File: src/rtl/alu_arbiter_if.sv
`default_nettype none
// ============================================================================
//  Module   : alu_arbiter_if
//  Purpose  : Request/response/ALU bundle shared by the arbiter and its users.
//  Revision : 1.0  initial release
// ============================================================================
interface alu_arbiter_if #(
  parameter int WIDTH = 32
);
  logic             req0_valid, req0_ready;
  logic [WIDTH-1:0] req0_a, req0_b;
  logic [3:0]       req0_op;
  logic             req1_valid, req1_ready;
  logic [WIDTH-1:0] req1_a, req1_b;
  logic [3:0]       req1_op;
  logic             rsp0_valid, rsp0_ready, rsp0_zero, rsp0_overflow;
  logic [WIDTH-1:0] rsp0_data;
  logic             rsp1_valid, rsp1_ready, rsp1_zero, rsp1_overflow;
  logic [WIDTH-1:0] rsp1_data;
  logic [WIDTH-1:0] alu_a, alu_b, alu_out;
  logic [3:0]       alu_control;
  logic             alu_zero, alu_overflow;

  // Arbiter side
  modport slave (
    input  req0_valid, req0_a, req0_b, req0_op,
    input  req1_valid, req1_a, req1_b, req1_op,
    output req0_ready, req1_ready,
    output rsp0_valid, rsp0_data, rsp0_zero, rsp0_overflow,
    output rsp1_valid, rsp1_data, rsp1_zero, rsp1_overflow,
    input  rsp0_ready, rsp1_ready,
    output alu_a, alu_b, alu_control,
    input  alu_out, alu_zero, alu_overflow
  );

  // Requester / ALU side
  modport master (
    output req0_valid, req0_a, req0_b, req0_op,
    output req1_valid, req1_a, req1_b, req1_op,
    input  req0_ready, req1_ready,
    input  rsp0_valid, rsp0_data, rsp0_zero, rsp0_overflow,
    input  rsp1_valid, rsp1_data, rsp1_zero, rsp1_overflow,
    output rsp0_ready, rsp1_ready,
    input  alu_a, alu_b, alu_control,
    output alu_out, alu_zero, alu_overflow
  );
endinterface
`default_nettype wire

File: src/rtl/alu_arbiter.sv
`default_nettype none
// ============================================================================
//  Module   : alu_arbiter
//  Purpose  : Round-robin sharing of one pipelined ALU between two requesters,
//             returning each tagged result to its owner. ALU_LATENCY 0..4.
//  Revision : 1.0  initial release
// ============================================================================
module alu_arbiter #(
  parameter int WIDTH       = 32,
  parameter int ALU_LATENCY = 1
) (
  input  logic         clk,
  input  logic         rst_n,
  alu_arbiter_if.slave bus
);

  logic [1:0]       r_busy;
  logic [1:0]       r_rsp_valid;
  logic             r_last_grant;
  logic [WIDTH-1:0] r_rsp_data [2];
  logic [1:0]       r_rsp_zero;
  logic [1:0]       r_rsp_overflow;

  logic [1:0]       w_req_valid;
  logic [1:0]       w_rsp_ready;
  logic [1:0]       w_hs;
  logic [1:0]       w_elig;
  logic [1:0]       w_grant;
  logic             w_accept;
  logic             w_exit_v;
  logic             w_exit_id;

  assign w_req_valid = {bus.req1_valid, bus.req0_valid};
  assign w_rsp_ready = {bus.rsp1_ready, bus.rsp0_ready};
  assign w_hs        = r_rsp_valid & w_rsp_ready;
  // A result being consumed this cycle frees its owner for a back-to-back issue
  assign w_elig      = w_req_valid & (~r_busy | w_hs);
  assign w_grant[0]  = w_elig[0] & (~w_elig[1] | r_last_grant);
  assign w_grant[1]  = w_elig[1] & (~w_elig[0] | ~r_last_grant);
  assign w_accept    = |w_grant;

  assign bus.req0_ready  = w_grant[0];
  assign bus.req1_ready  = w_grant[1];
  assign bus.alu_a       = w_grant[0] ? bus.req0_a  : (w_grant[1] ? bus.req1_a  : '0);
  assign bus.alu_b       = w_grant[0] ? bus.req0_b  : (w_grant[1] ? bus.req1_b  : '0);
  assign bus.alu_control = w_grant[0] ? bus.req0_op : (w_grant[1] ? bus.req1_op : 4'b0000);

  assign bus.rsp0_valid    = r_rsp_valid[0];
  assign bus.rsp0_data     = r_rsp_data[0];
  assign bus.rsp0_zero     = r_rsp_zero[0];
  assign bus.rsp0_overflow = r_rsp_overflow[0];
  assign bus.rsp1_valid    = r_rsp_valid[1];
  assign bus.rsp1_data     = r_rsp_data[1];
  assign bus.rsp1_zero     = r_rsp_zero[1];
  assign bus.rsp1_overflow = r_rsp_overflow[1];

  generate
    if (ALU_LATENCY == 0) begin : g_no_pipe
      assign w_exit_v  = w_accept;
      assign w_exit_id = w_grant[1];
    end else begin : g_pipe
      // Owner tag travels alongside the op through the ALU stages
      logic [ALU_LATENCY-1:0] r_tag_v;
      logic [ALU_LATENCY-1:0] r_tag_id;
      always_ff @(posedge clk) begin
        if (!rst_n) begin
          r_tag_v  <= '0;
          r_tag_id <= '0;
        end else begin
          r_tag_v[0]  <= w_accept;
          r_tag_id[0] <= w_grant[1];
          for (int i = 1; i < ALU_LATENCY; i++) begin
            r_tag_v[i]  <= r_tag_v[i-1];
            r_tag_id[i] <= r_tag_id[i-1];
          end
        end
      end
      assign w_exit_v  = r_tag_v[ALU_LATENCY-1];
      assign w_exit_id = r_tag_id[ALU_LATENCY-1];
    end
  endgenerate

  always_ff @(posedge clk) begin
    if (!rst_n) begin
      r_busy         <= '0;
      r_rsp_valid    <= '0;
      r_last_grant   <= 1'b1;
      r_rsp_zero     <= '0;
      r_rsp_overflow <= '0;
      for (int n = 0; n < 2; n++) begin
        r_rsp_data[n] <= '0;
      end
    end else begin
      r_busy <= (r_busy & ~w_hs) | w_grant;
      if (w_accept) begin
        r_last_grant <= w_grant[1];
      end
      for (int n = 0; n < 2; n++) begin
        if (w_exit_v && (w_exit_id == 1'(n))) begin
          r_rsp_valid[n]    <= 1'b1;
          r_rsp_data[n]     <= bus.alu_out;
          r_rsp_zero[n]     <= bus.alu_zero;
          r_rsp_overflow[n] <= bus.alu_overflow;
        end else if (w_hs[n]) begin
          r_rsp_valid[n] <= 1'b0;
        end
      end
    end
  end

endmodule
`default_nettype wire

File: src/flat_wrapper.sv
// flat-port wrapper written by rule: the top's interface ports become plain ports
module alu_arbiter_flat 
#(
  parameter int WIDTH       = 32,
  parameter int ALU_LATENCY = 1
)
  (clk, rst_n, bus_req0_valid, bus_req0_a, bus_req0_b, bus_req0_op, bus_req1_valid, bus_req1_a, bus_req1_b, bus_req1_op, bus_req0_ready, bus_req1_ready, bus_rsp0_valid, bus_rsp0_data, bus_rsp0_zero, bus_rsp0_overflow, bus_rsp1_valid, bus_rsp1_data, bus_rsp1_zero, bus_rsp1_overflow, bus_rsp0_ready, bus_rsp1_ready, bus_alu_a, bus_alu_b, bus_alu_control, bus_alu_out, bus_alu_zero, bus_alu_overflow);
  alu_arbiter_if #(.WIDTH(WIDTH)) bus_i ();
  input  logic clk;
  input  logic rst_n;
  input wire logic [$bits(bus_i.req0_valid)-1:0] bus_req0_valid;
  input wire logic [$bits(bus_i.req0_a)-1:0] bus_req0_a;
  input wire logic [$bits(bus_i.req0_b)-1:0] bus_req0_b;
  input wire logic [$bits(bus_i.req0_op)-1:0] bus_req0_op;
  input wire logic [$bits(bus_i.req1_valid)-1:0] bus_req1_valid;
  input wire logic [$bits(bus_i.req1_a)-1:0] bus_req1_a;
  input wire logic [$bits(bus_i.req1_b)-1:0] bus_req1_b;
  input wire logic [$bits(bus_i.req1_op)-1:0] bus_req1_op;
  output wire logic [$bits(bus_i.req0_ready)-1:0] bus_req0_ready;
  output wire logic [$bits(bus_i.req1_ready)-1:0] bus_req1_ready;
  output wire logic [$bits(bus_i.rsp0_valid)-1:0] bus_rsp0_valid;
  output wire logic [$bits(bus_i.rsp0_data)-1:0] bus_rsp0_data;
  output wire logic [$bits(bus_i.rsp0_zero)-1:0] bus_rsp0_zero;
  output wire logic [$bits(bus_i.rsp0_overflow)-1:0] bus_rsp0_overflow;
  output wire logic [$bits(bus_i.rsp1_valid)-1:0] bus_rsp1_valid;
  output wire logic [$bits(bus_i.rsp1_data)-1:0] bus_rsp1_data;
  output wire logic [$bits(bus_i.rsp1_zero)-1:0] bus_rsp1_zero;
  output wire logic [$bits(bus_i.rsp1_overflow)-1:0] bus_rsp1_overflow;
  input wire logic [$bits(bus_i.rsp0_ready)-1:0] bus_rsp0_ready;
  input wire logic [$bits(bus_i.rsp1_ready)-1:0] bus_rsp1_ready;
  output wire logic [$bits(bus_i.alu_a)-1:0] bus_alu_a;
  output wire logic [$bits(bus_i.alu_b)-1:0] bus_alu_b;
  output wire logic [$bits(bus_i.alu_control)-1:0] bus_alu_control;
  input wire logic [$bits(bus_i.alu_out)-1:0] bus_alu_out;
  input wire logic [$bits(bus_i.alu_zero)-1:0] bus_alu_zero;
  input wire logic [$bits(bus_i.alu_overflow)-1:0] bus_alu_overflow;
  assign bus_i.req0_valid = bus_req0_valid;
  assign bus_i.req0_a = bus_req0_a;
  assign bus_i.req0_b = bus_req0_b;
  assign bus_i.req0_op = bus_req0_op;
  assign bus_i.req1_valid = bus_req1_valid;
  assign bus_i.req1_a = bus_req1_a;
  assign bus_i.req1_b = bus_req1_b;
  assign bus_i.req1_op = bus_req1_op;
  assign bus_req0_ready = bus_i.req0_ready;
  assign bus_req1_ready = bus_i.req1_ready;
  assign bus_rsp0_valid = bus_i.rsp0_valid;
  assign bus_rsp0_data = bus_i.rsp0_data;
  assign bus_rsp0_zero = bus_i.rsp0_zero;
  assign bus_rsp0_overflow = bus_i.rsp0_overflow;
  assign bus_rsp1_valid = bus_i.rsp1_valid;
  assign bus_rsp1_data = bus_i.rsp1_data;
  assign bus_rsp1_zero = bus_i.rsp1_zero;
  assign bus_rsp1_overflow = bus_i.rsp1_overflow;
  assign bus_i.rsp0_ready = bus_rsp0_ready;
  assign bus_i.rsp1_ready = bus_rsp1_ready;
  assign bus_alu_a = bus_i.alu_a;
  assign bus_alu_b = bus_i.alu_b;
  assign bus_alu_control = bus_i.alu_control;
  assign bus_i.alu_out = bus_alu_out;
  assign bus_i.alu_zero = bus_alu_zero;
  assign bus_i.alu_overflow = bus_alu_overflow;
  alu_arbiter #(.WIDTH(WIDTH), .ALU_LATENCY(ALU_LATENCY)) u_core (.clk(clk), .rst_n(rst_n), .bus(bus_i));
endmodule
File: config.mk
export PLATFORM = asap7
export DESIGN_NAME = alu_arbiter_flat
export DESIGN_NICKNAME = d
export VERILOG_FILES = /design/src/rtl/alu_arbiter_if.sv /design/src/rtl/alu_arbiter.sv /design/src/flat_wrapper.sv
export SDC_FILE = /design/constraint.sdc
export NUM_CORES = 1
export LEC_CHECK = 0
export BUFFER_PORTS_ARGS = -buffer_cell BUFx4_ASAP7_75t_R
export CAP_MARGIN = 25
export CORE_MARGIN = 1
export CORE_UTILIZATION = 44
export CORNER = TC
export CTS_CLUSTER_DIAMETER = 5
export DETAILED_ROUTE_END_ITERATION = 10
export PLACE_DENSITY_LB_ADDON = 0.1
export SYNTH_ARGS = -nofsm -noshare
export SYNTH_HDL_FRONTEND = slang
export SYNTH_SLANG_ARGS = --single-unit
export TNS_END_PERCENT = 30
File: constraint.sdc
# times in ps, capacitances in fF
create_clock -name clk -period 690 [get_ports clk]
set_clock_uncertainty 15 [all_clocks]
set_input_delay 138 -clock clk [delete_from_list [all_inputs] [get_ports clk]]
set_output_delay 138 -clock clk [all_outputs]
set_load 0.5 [all_outputs]
**Yosys cells after proc, flatten, opt, wreduce, memory -nomap -nowiden**

Memory sizes are Yosys's and may differ from the RTL's.
Index checks and enable logic that the tools add are counted.

- Register bits after elaboration: 11
- RAM bits: 64
- Bits of input ports: 176
- Output and inout port bits: 140
- Word-level logic and storage cells: 52
- Memories kept: 1

Memories:

| name | depth | width | rd ports | clocked after Yosys merged registers in | wr ports | RTL line | RTL |
|---|---|---|---|---|---|---|---|
| u_core.r_rsp_data | 2 | 32 | 2 | 0 | 2 | alu_arbiter.sv:20 | `logic [WIDTH-1:0] r_rsp_data [2];` |

- Muxes and demuxes: 19
- Bitwise operators: 17
- Reductions and logical operators: 5

Operator list:

| operator | number |
|---|---|
| 2-to-1 mux 32 bit | 6 |
| 2-to-1 mux 1 bit | 11 |
| 2-to-1 mux 4 bit | 2 |
| bitwise AND 2 bit | 3 |
| NOT 1 bit | 4 |
| NOT 2 bit | 2 |
| OR 1 bit | 4 |
| OR 2 bit | 2 |
| nonzero test 2 bit | 2 |
| bitwise AND 1 bit | 2 |
| logical AND 1 bit | 2 |
| OR reduction 2 bit | 1 |

**Depth between registers and ports, before layout**

Gate-level depths: netlist of the first run.

- Word-level depth: 8
- Gate-level depth with buffers: 7
- Mapped depth without buffers: 4

**Worst setup path before layout of the first run**

Ideal clock, no wire load.

- Kind: in2out
- Start point: input bus_rsp0_ready
- End point: output bus_alu_a[12]
- Data arrival time: 274.7 ps
- Data required time: 537.0 ps
- Setup slack: 262.3 ps
- Cell stages on the path: 6
- Buffers on the path: 3
- Cells stage by stage: AO21x1 -> OA211x2 -> BUFx6f -> BUFx12f -> BUFx12f -> AO22x2

- Word-level cells in the longest chain between the ends: 8
- Elaborated cells between the ends (all ways): 9
- Classes of those cells: 2 x mux; 7 x bitwise

Ends and longest elaborated chain:

| item | RTL line | RTL |
|---|---|---|
| start: declaration | flat_wrapper.sv:29 | `input wire logic [$bits(bus_i.rsp0_ready)-1:0] bus_rsp0_ready;` |
| bitwise AND 2 bit (*) | alu_arbiter.sv:35 | `assign w_hs = r_rsp_valid & w_rsp_ready;` |
| OR 2 bit (*) | alu_arbiter.sv:37 | `assign w_elig = w_req_valid & (~r_busy \| w_hs);` |
| bitwise AND 2 bit (*) | alu_arbiter.sv:37 |  |
| NOT 1 bit | alu_arbiter.sv:39 | `assign w_grant[1] = w_elig[1] & (~w_elig[0] \| ~r_last_grant);` |
| OR 1 bit | alu_arbiter.sv:39 |  |
| bitwise AND 1 bit | alu_arbiter.sv:39 |  |
| 2-to-1 mux 32 bit | alu_arbiter.sv:44 | `assign bus.alu_a = w_grant[0] ? bus.req0_a : (w_grant[1] ? bus.req1_a : '0);` |
| 2-to-1 mux 32 bit (*) | alu_arbiter.sv:44 |  |
| end: declaration | flat_wrapper.sv:31 | `output wire logic [$bits(bus_i.alu_a)-1:0] bus_alu_a;` |

Mark *: on every way between the ends. The rest lies on a longest branch, timed or not.

**Worst setup path after layout of the first run**

- Start point: input bus_rsp0_ready
- End point: output bus_alu_a[31]

The elaborated chain is that of the path after synthesis.

==> results of run 1 <==
## placed cells by master (no fill, tap or decap), drive strengths merged
| cell | instances |
|---|---|
| BUF | 331 |
| INV | 76 |
| DFFHQN | 75 |
| OA211 | 70 |
| AO22 | 69 |
| AO21 | 38 |
| NAND2 | 37 |
| OA21 | 5 |
| AOI21 | 3 |
| OR2 | 3 |
| AND2 | 2 |
| NOR2 | 1 |
## layer usage
metal / up-vias / part of all wire
M7: - / 0
M6: 0 / 0
M5: 2 / 0.094
M4: 189 / 0.16
M3: 534 / 0.41
M2: 2717 / 0.34
M1: 2040 / -
## where the power goes
group	leakage (nW)	internal [mW]	switching, mW
combinational	71.7	0.0807	0.0382
sequential	16.7	0.140	0.00357
clock	2.02	0.0391	0.0448
## synth_stat cells, types with 3 or more instances
master    instances
OA211x2          70
DFFHQNx1         75
AO21x1           38
BUFx2            24
AOI21x1           3
NAND2x1          37
AO22x2           68
BUFx3            11
INVx1            71
OA21x2            5
## stage by stage
stage,worst slack (ps),cells,util
5_1_grt,131,792,0.714
3_3_place_gp,149,776,0.700
2_1_floorplan,262,418,-
6_report,131,792,0.714
3_5_place_dp,145,776,0.700
4_1_cts,145,792,0.714
## area by class of cell
class	instances	area, sq um
clock buffer	13	1.47
timing repair buffer	318	32.5
inverter	73	3.28
sequential	75	21.9
fill	659	35.3
multi-input combinational	228	26.2
clock inverter	3	0.219
tap	82	2.39
## state kept, by name, indices dropped and copies added (netlist names)
name / cells
u_core.r_rsp_data: 64
u_core.r_busy: 2
u_core.r_rsp_overflow: 2
u_core.r_rsp_valid: 2
u_core.r_rsp_zero: 2
u_core.g_pipe.r_tag_id: 1
u_core.g_pipe.r_tag_v: 1
u_core.r_last_grant: 1
## critical path, delay by kind of cell
kind	cells	cell delay, ps
buf+inv	2	51
compound gates	3	189
## worst max path at each step
stage	from	end	slack (ps)
2_1_floorplan	bus_rsp0_ready	bus_alu_a[12]	262
3_3_place_gp	bus_rsp1_ready	bus_alu_b[18]	149
3_5_place_dp	bus_rsp0_ready	bus_alu_a[13]	145
4_1_cts	bus_rsp0_ready	bus_alu_a[13]	145
5_1_grt	bus_rsp0_ready	bus_alu_a[13]	131
6_report	bus_rsp0_ready	bus_alu_a[31]	131
## cell families after synthesis
kind of cell	count (synthesis)
simple gates	43
flops	75
buf+inv	115
compound gates	185
==> flow_summary_export.csv, run 1 <==
group,metric,value,unit
status,status,"complete, no violations",
drt,vias_per_cell,6.92,
global_route,grt_overflow,0,
sta,finalCritPeriodShare,0.810,
worst_hold_path,hp-class,"flip-flop to flip-flop",
place,dpl.hpwl,1550,microns
cells_and_area,fin_area,87.9,sq um
worst_hold_path,holdPathEnd,"u_core.r_busy[1]$_SDFF_PN0_",
global_route,busiest_layer,"M2",
cells_and_area,antenna_cells,0,
die,ioPinCount,316,
die,floorplan.die.width,13.2,microns
die,die-area,174,sq um
synthesis,synthCells,418,
global_route,grt_pass1_wl,2870,microns
synthesis,yosysWarnings,1,
sta,final_max_slew_viol_count,0,
synthesis,synthTopCellsByArea,"DFFHQNx1, AO22x2, OA211x2, AO21x1, NAND2x1",
place,place.gp.congestion,0.582,
worst_setup_path,cp.required,537,ps
clocking,cts-buffers-inserted,9,
sta,fin_tns_setup,0,ps
die,die_h,13.2,microns
clocking,cts_resized,0,
global_route,grt_pass1_vias,5114,
drt,drc,0,
cells_and_area,area_delta_synth_final,59.2,%
worst_setup_path,r2r-end,"u_core.r_rsp_data[0][23]$_DFFE_PP_",
clocking,cts_sinks,75,
clocking,path_clk_slew,24,ps
cells_and_area,final_nets,881,
clocking,cts_tree,"built",
global_route,grt_max_degree,74,
sta,setup_violations,0,
clocking,root_buffer,"BUFx4",
clocking,cts_buffer_depth,2,
worst_setup_path,worstPathCellList,"BUFx4 > AO21x1 > OA211x2 > AO22x2 > BUFx4",
drt,avgRoutedWirePerCell,2.47,microns
worst_setup_path,reg2reg_depth,3,
sta,slew_headroom,0.142,
worst_setup_path,setup.worst_path.end_class,"primary output",
worst_hold_path,min-delay-start,"u_core.r_busy[1]$_SDFF_PN0_",
drt,wl,1950,microns
synthesis,yosysTopAreaCell,"DFFHQNx1",
die,rows,41,
synthesis,synthAdderAreaFrac,0,
synthesis,synth_top_area_frac,0.396,
die,core_area,123,sq um
worst_setup_path,cp-start-kind,"primary input",
global_route,m3_usage,0.223,
global_route,m4_usage,0.103,
cells_and_area,layout-drive-gt1-share,0.682,
place,portBuffers,315,
worst_setup_path,slowest_stage,"OA211x2",
synthesis,synth_comb_area_leader,"compound AO/OA/AOI/OAI gates",
synthesis,ys_ff_latch,75,
drt,drtIter0Drc,133,
worst_setup_path,path_common_cell,"BUFx4",
worst_setup_path,slowest_delay,103,ps
synthesis,yosys.area_share.simple,0.0687,
sta,whs,66.8,ps
sta,finalHoldViolCount,0,
worst_setup_path,path_max_fanout,69,
power_and_ir_drop,p_leak,90.4,nW
worst_setup_path,crit_arrival,406,ps
place,placed_area,86.2,sq um
sta,tightestPinTransition,275,ps
drt,wl_m4,316,microns
drt,dr_wl_m3,796,microns
synthesis,synth_seq_area_share,0.396,
clocking,postCtsSetupBuffers,0,
sta,min_period,559,ps
drt,wl_m2,657,microns
power_and_ir_drop,peakVddDrop,1.87,mV
global_route,grtUsagem2,0.258,
synthesis,syn-cell-area,55.2,sq um
worst_setup_path,worstSetupPathType,"primary input to primary output",
die,start_util,0.448,
synthesis,synth-compound-area-share,0.406,
clocking,h-tree-depth,3,
power_and_ir_drop,p_total,0.346,mW
worst_setup_path,rrSetupSlack,255,ps
synthesis,syn_nets,594,
drt,antenna_left,0,
synthesis,synthDistinctLibCells,20,
synthesis,async_reset_ff_frac,0,
sta,rsz0062_at_grt,"false",
drt,vias,5482,
run,drv_cap,0,
synthesis,synth.avg_cell_area,0.132,sq um
worst_hold_path,hold_path_depth,2,
clocking,clk_latency,64,ps
synthesis,synth_xor_area_frac,0,
drt,first_pass_iters,3,
global_route,grtUsageTotal,0.131,
synthesis,synth_flop_cell,"DFFHQNx1",
clocking,holdBufCountCts,0,
sta,fmax,1790,MHz
worst_setup_path,timing.rr.start,"u_core.g_pipe.r_tag_v$_SDFF_PN0_",
power_and_ir_drop,p_per_area,3940,mW/mm^2
(Power assumes the default switching activity.)
==> inputs of run 2 (changes only) <==
CORE_UTILIZATION = 43   (was 44)
clock period = 520 ps   (was 690 ps; I/O delays follow)
==> run 2 against run 1 <==
Effect of this change:
- final cell count increased by 0.38%
- worst hold slack got worse by 6.0 ps
- critical endpoint is now bus_alu_a[26]
- sequential share of layout area decreased by 0.15 points
- flip-flop and latch count unchanged
==> flow_summary_export.csv, run 2 (synthesis results as in run 1) <==
group,metric,value,unit
die,ioPinCount,316,
worst_setup_path,setup.worst_path.end_class,"primary output",
global_route,grt_pass1_wl,2850,microns
cells_and_area,fin_util,0.708,
die,core_area,125,sq um
sta,fin_tns_setup,0,ps
cells_and_area,largest_reg_flops,64,
worst_setup_path,timing.rr.start,"u_core.g_pipe.r_tag_id$_SDFF_PN0_",
cells_and_area,antenna_cells,0,
worst_hold_path,hp-class,"primary input to flip-flop",
global_route,busiest_layer,"M2",
global_route,m3_usage,0.213,
place,dpl.hpwl,1560,microns
die,start_util,0.442,
worst_setup_path,worstPathCellList,"INVx4 > AO21x1 > OA211x2 > BUFx6f > AO22x2 > BUFx4",
cells_and_area,final_nets,885,
global_route,grtUsagem2,0.273,
clocking,cts-buffers-inserted,9,
drt,avgRoutedWirePerCell,2.43,microns
worst_setup_path,reg2reg_depth,3,
run,drv_cap,0,
worst_setup_path,slowest_delay,67,ps
die,floorplan.die.width,13.3,microns
die,die_h,13.3,microns
cells_and_area,final_common_cell,"BUFx4",
cells_and_area,layout_common_cells,"BUFx4, DFFHQNx1, INVx1, OA211x2, AO22x2",
worst_hold_path,min-delay-start,"bus_rsp1_ready",
place,portBuffers,315,
place,place.gp.congestion,0.627,
worst_hold_path,hold_path_depth,3,
drt,wl,1930,microns
clocking,root_buffer,"BUFx4",
sta,rsz0062_at_grt,"false",
global_route,grtUsageTotal,0.129,
sta,final_max_slew_viol_count,0,
worst_setup_path,r2r-end,"u_core.r_rsp_data[0][21]$_DFFE_PP_",
clocking,path_clk_slew,23,ps
clocking,cts_tree,"built",
worst_setup_path,cp.required,401,ps
global_route,grt_max_degree,74,
worst_hold_path,holdPathEnd,"u_core.r_rsp_valid[1]$_SDFFE_PN0P_",
power_and_ir_drop,peakVddDrop,2.75,mV
drt,vias,5472,
sta,finalCritPeriodShare,0.881,
sta,slew_headroom,0.222,
sta,tightestPinTransition,249,ps
global_route,grt_pass1_vias,5165,
cells_and_area,regMostFlops,"u_core.r_rsp_data",
sta,finalHoldViolCount,0,
clocking,holdBufCountCts,0,
drt,drc,0,
worst_setup_path,slowest_stage,"DFFHQNx1",
power_and_ir_drop,p_per_area,5240,mW/mm^2
clocking,postCtsSetupBuffers,0,
clocking,cts_resized,0,
power_and_ir_drop,p_leak,91.3,nW
drt,vias_per_cell,6.88,
global_route,grt_overflow,0,
sta,fmax,2180,MHz
clocking,cts_buffer_depth,2,
cells_and_area,layout-drive-gt1-share,0.683,
sta,min_period,458,ps
worst_setup_path,crit_arrival,339,ps
sta,setup_violations,0,
cells_and_area,area_delta_synth_final,60.1,%
worst_setup_path,cp-start-kind,"flip-flop",
clocking,h-tree-depth,3,
drt,antenna_left,0,
worst_setup_path,crit_buf_inv,3,
clocking,clk_latency,62,ps
status,status,"complete, no violations",
drt,drtIter0Drc,93,
worst_setup_path,cp_top_family,"compound AO/OA/AOI/OAI gates",
global_route,m4_usage,0.0868,
drt,first_pass_iters,4,
worst_setup_path,path_max_fanout,30,
worst_setup_path,worstSetupPathType,"flip-flop to primary output",
die,rows,41,
die,die-area,178,sq um
worst_setup_path,rrSetupSlack,186,ps
clocking,cts_sinks,75,
[run 2: cell types whose count changed in the layout (fill, tap and decap cells not counted)]
cell | before | now
BUFx6f | 1 | 3
BUFx3 | 2 | 4
BUFx10 | 1 | 2
BUFx2 | 0 | 1
INVx3 | 3 | 0
[run 2: report_power, final]
group          switching, mW  internal (mW)
logic                 0.0508          0.107
clock network         0.0554         0.0594
registers            0.00467          0.185
[run 2: per-layer routing]
metal	vias to the layer above	routed length [microns]	share of wire
M6	0	0	0
M7	-	0	0
M4	190	317	0.16
M1	2047	-	-
M2	2707	667	0.35
M5	0	190	0.098
M3	528	756	0.39
[run 2: through the flow]
stage          power, mW  instance area, sq um  worst slack [ps]  hold WS (ps)  instances
6_report           0.463                  88.4              62.0          60.8        795
5_1_grt            0.477                  88.4              50.1          57.6        795
4_1_cts            0.465                  88.4              64.5          59.6        795
3_5_place_dp       0.356                  86.7              79.1          64.2        780
3_3_place_gp       0.354                  86.7              85.2          63.0        780
2_1_floorplan      0.270                  55.2               160          59.9        418
[run 2: tightest hold or removal path, cell delays in order]
cell	delay (ps)
BUFx4	21
OA21x2	20
NOR2x1	8
[run 2: worst max-delay path by stage]
| stage | startpoint | to | slack [ps] | cells after the start |
|---|---|---|---|---|
| final | u_core.r_rsp_valid[1]$_SDFFE_PN0P_ | bus_alu_a[26] | 62 | 6 |
| after global routing | u_core.r_rsp_valid[1]$_SDFFE_PN0P_ | bus_alu_a[26] | 50 | 6 |
| after CTS | u_core.r_rsp_valid[1]$_SDFFE_PN0P_ | bus_alu_a[1] | 65 | 6 |
| after detailed placement | bus_rsp1_ready | bus_alu_a[1] | 79 | 6 |
| after global placement | bus_rsp1_ready | bus_alu_a[6] | 85 | 6 |
| after floorplan | bus_rsp0_ready | bus_alu_a[12] | 160 | 6 |
[run 2: final cells by class]
type / count / area (sq um)
Sequential cell: 75 / 21.9
Timing Repair Buffer: 322 / 32.9
Inverter: 73 / 3.28
Multi-Input combinational cell: 228 / 26.2
Fill cell: 666 / 36.5
Tap cell: 82 / 2.39
Clock buffer: 15 / 1.75
==> inputs of run 3 (changes only) <==
clock period = 475 ps   (was 520 ps; I/O delays follow)
==> run 3 against run 2 <==
Effect of this change:
- final cell count rose by 0.25%
- total power up 9.3%
- clock-buffer cell count is 2 lower
- clock power increased by 9%
- wire length fell by 0.93%
- largest cell class unchanged
- highest routed layer unchanged
==> flow_summary_export.csv, run 3 (synthesis results as in run 1) <==
group,metric,value,unit
sta,min_period,450,ps
worst_setup_path,setup.worst_path.end_class,"primary output",
clocking,clk_latency,62,ps
clocking,root_buffer,"BUFx4",
clocking,cts_resized,0,
cells_and_area,fin_area,88.6,sq um
clocking,cts_sinks,75,
worst_setup_path,reg2reg_depth,4,
worst_setup_path,cp.required,365,ps
drt,vias_per_cell,6.87,
cells_and_area,layout-drive-gt1-share,0.684,
worst_hold_path,hold_path_depth,3,
clocking,postCtsSetupBuffers,0,
cells_and_area,final_nets,886,
worst_setup_path,path_max_fanout,34,
sta,slew_headroom,0.547,
status,status,"complete, no violations",
drt,dr_wl_m3,757,microns
die,die-area,178,sq um
die,rows,41,
drt,wl_m2,653,microns
clocking,holdBufCountCts,0,
die,start_util,0.442,
place,dpl.hpwl,1550,microns
cells_and_area,n_fill_cell,689,
die,ioPinCount,316,
sta,fmax,2220,MHz
drt,avgRoutedWirePerCell,2.40,microns
clocking,cts_buffer_depth,2,
drt,wl,1910,microns
drt,vias,5473,
die,die_h,13.3,microns
global_route,grtUsageTotal,0.127,
cells_and_area,final_common_cell,"BUFx4",
place,portBuffers,315,
clocking,h-tree-depth,3,
cells_and_area,layout_common_cells,"BUFx4, DFFHQNx1, INVx1, OA211x2, AO22x2",
worst_setup_path,slowest_delay,66,ps
worst_setup_path,worstSetupPathDepth,6,
cells_and_area,largest_reg_flops,64,
global_route,grt_pass1_wl,2850,microns
sta,finalHoldViolCount,0,
cells_and_area,regMostFlops,"u_core.r_rsp_data",
place,placed_area,86.9,sq um
clocking,cts-buffers-inserted,9,
power_and_ir_drop,p_per_area,5710,mW/mm^2
cells_and_area,area_delta_synth_final,60.5,%
drt,drtIter0Drc,143,
drt,first_pass_iters,3,
clocking,cts_tree,"built",
worst_hold_path,hp-class,"primary input to flip-flop",
worst_setup_path,crit_buf_inv,3,
sta,rsz0062_at_grt,"false",
place,place.gp.congestion,0.601,
power_and_ir_drop,peakVddDrop,3.08,mV
global_route,grt_max_degree,74,
global_route,grt_overflow,0,
cells_and_area,fin_util,0.709,
worst_setup_path,worstPathCellList,"INVx4 > AO21x1 > OA211x2 > BUFx6f > AO22x2 > BUFx4",
clocking,path_clk_slew,23,ps
drt,antenna_left,0,
run,drv_cap,0,
die,floorplan.die.width,13.3,microns
worst_setup_path,cp-start-kind,"flip-flop",
sta,fin_tns_setup,0,ps
cells_and_area,antenna_cells,0,
sta,tightestPinTransition,145,ps
global_route,grt_pass1_vias,5192,
worst_setup_path,crit_arrival,340,ps
worst_setup_path,cp_top_family,"compound AO/OA/AOI/OAI gates",
drt,wl_m4,325,microns
sta,final_max_slew_viol_count,0,
worst_setup_path,slowest_stage,"DFFHQNx1",
sta,setup_violations,0,
sta,finalCritPeriodShare,0.947,
worst_setup_path,worstSetupPathType,"flip-flop to primary output",
die,core_area,125,sq um
drt,drc,0,
power_and_ir_drop,p_leak,91.7,nW
[run 3: changes by cell type in the layout (fill, tap and decap cells not counted)]
cell and delta:
BUFx4f -2, BUFx3 -1, BUFx6f +2, INVx3 +3
[run 3: worst paths after layout]
check	start	endpoint	slack, ps
hold reg to reg	u_core.r_busy[1]$_SDFF_PN0_	u_core.r_busy[1]$_SDFF_PN0_	64
hold / removal	bus_rsp1_ready	u_core.r_rsp_valid[1]$_SDFFE_PN0P_	51
setup / recovery	u_core.r_rsp_valid[1]$_SDFFE_PN0P_	bus_alu_a[7]	25
setup reg to reg	u_core.g_pipe.r_tag_id$_SDFF_PN0_	u_core.r_rsp_data[0][4]$_DFFE_PP_	162
[run 3: area by class of cell]
type	instances	area, sq um	share of cell area
Tap cell	82	2.39	0.0270
Sequential cell	75	21.9	0.247
Clock buffer	13	1.52	0.0171
Clock inverter	3	0.219	0.00247
Timing Repair Buffer	323	33.1	0.374
Multi-Input combinational cell	228	26.2	0.296
Inverter	73	3.28	0.0370
[run 3: worst register-to-register path, stage by stage, from the launching register on]
cell and delay [ps]:
DFFHQNx1 56, BUFx3 48, NAND2x1 83, BUFx3 59, OA211x2 40
[run 3: per-layer routing]
layer,part of all wire,vias up,track usage
M1,-,2050,-
M2,0.34,2732,0.264
M3,0.40,519,0.213
M4,0.17,172,0.0978
M5,0.092,0,0.0631
M6,0,0,0
M7,0,-,0
[run 3: through the flow]
stage | cells | total power [mW] | setup slack (ps) | hold WS, ps
after floorplan | 418 | 0.296 | 133 | 59.9
after global placement | 781 | 0.388 | 59.6 | 62.8
after detailed placement | 781 | 0.390 | 54.3 | 63.5
after CTS | 797 | 0.508 | 28.5 | 49.4
after global routing | 797 | 0.521 | 13.7 | 48.3
final | 797 | 0.506 | 25.1 | 51.5
[run 3: where the power goes]
part / total (mW) / switching, mW / leakage [nW] / internal [mW]
clock network: 0.125 / 0.0646 / 2.12 / 0.0600
logic: 0.174 / 0.0558 / 72.8 / 0.118
registers: 0.208 / 0.00512 / 16.7 / 0.203
total: 0.506 / 0.125 / 91.7 / 0.381
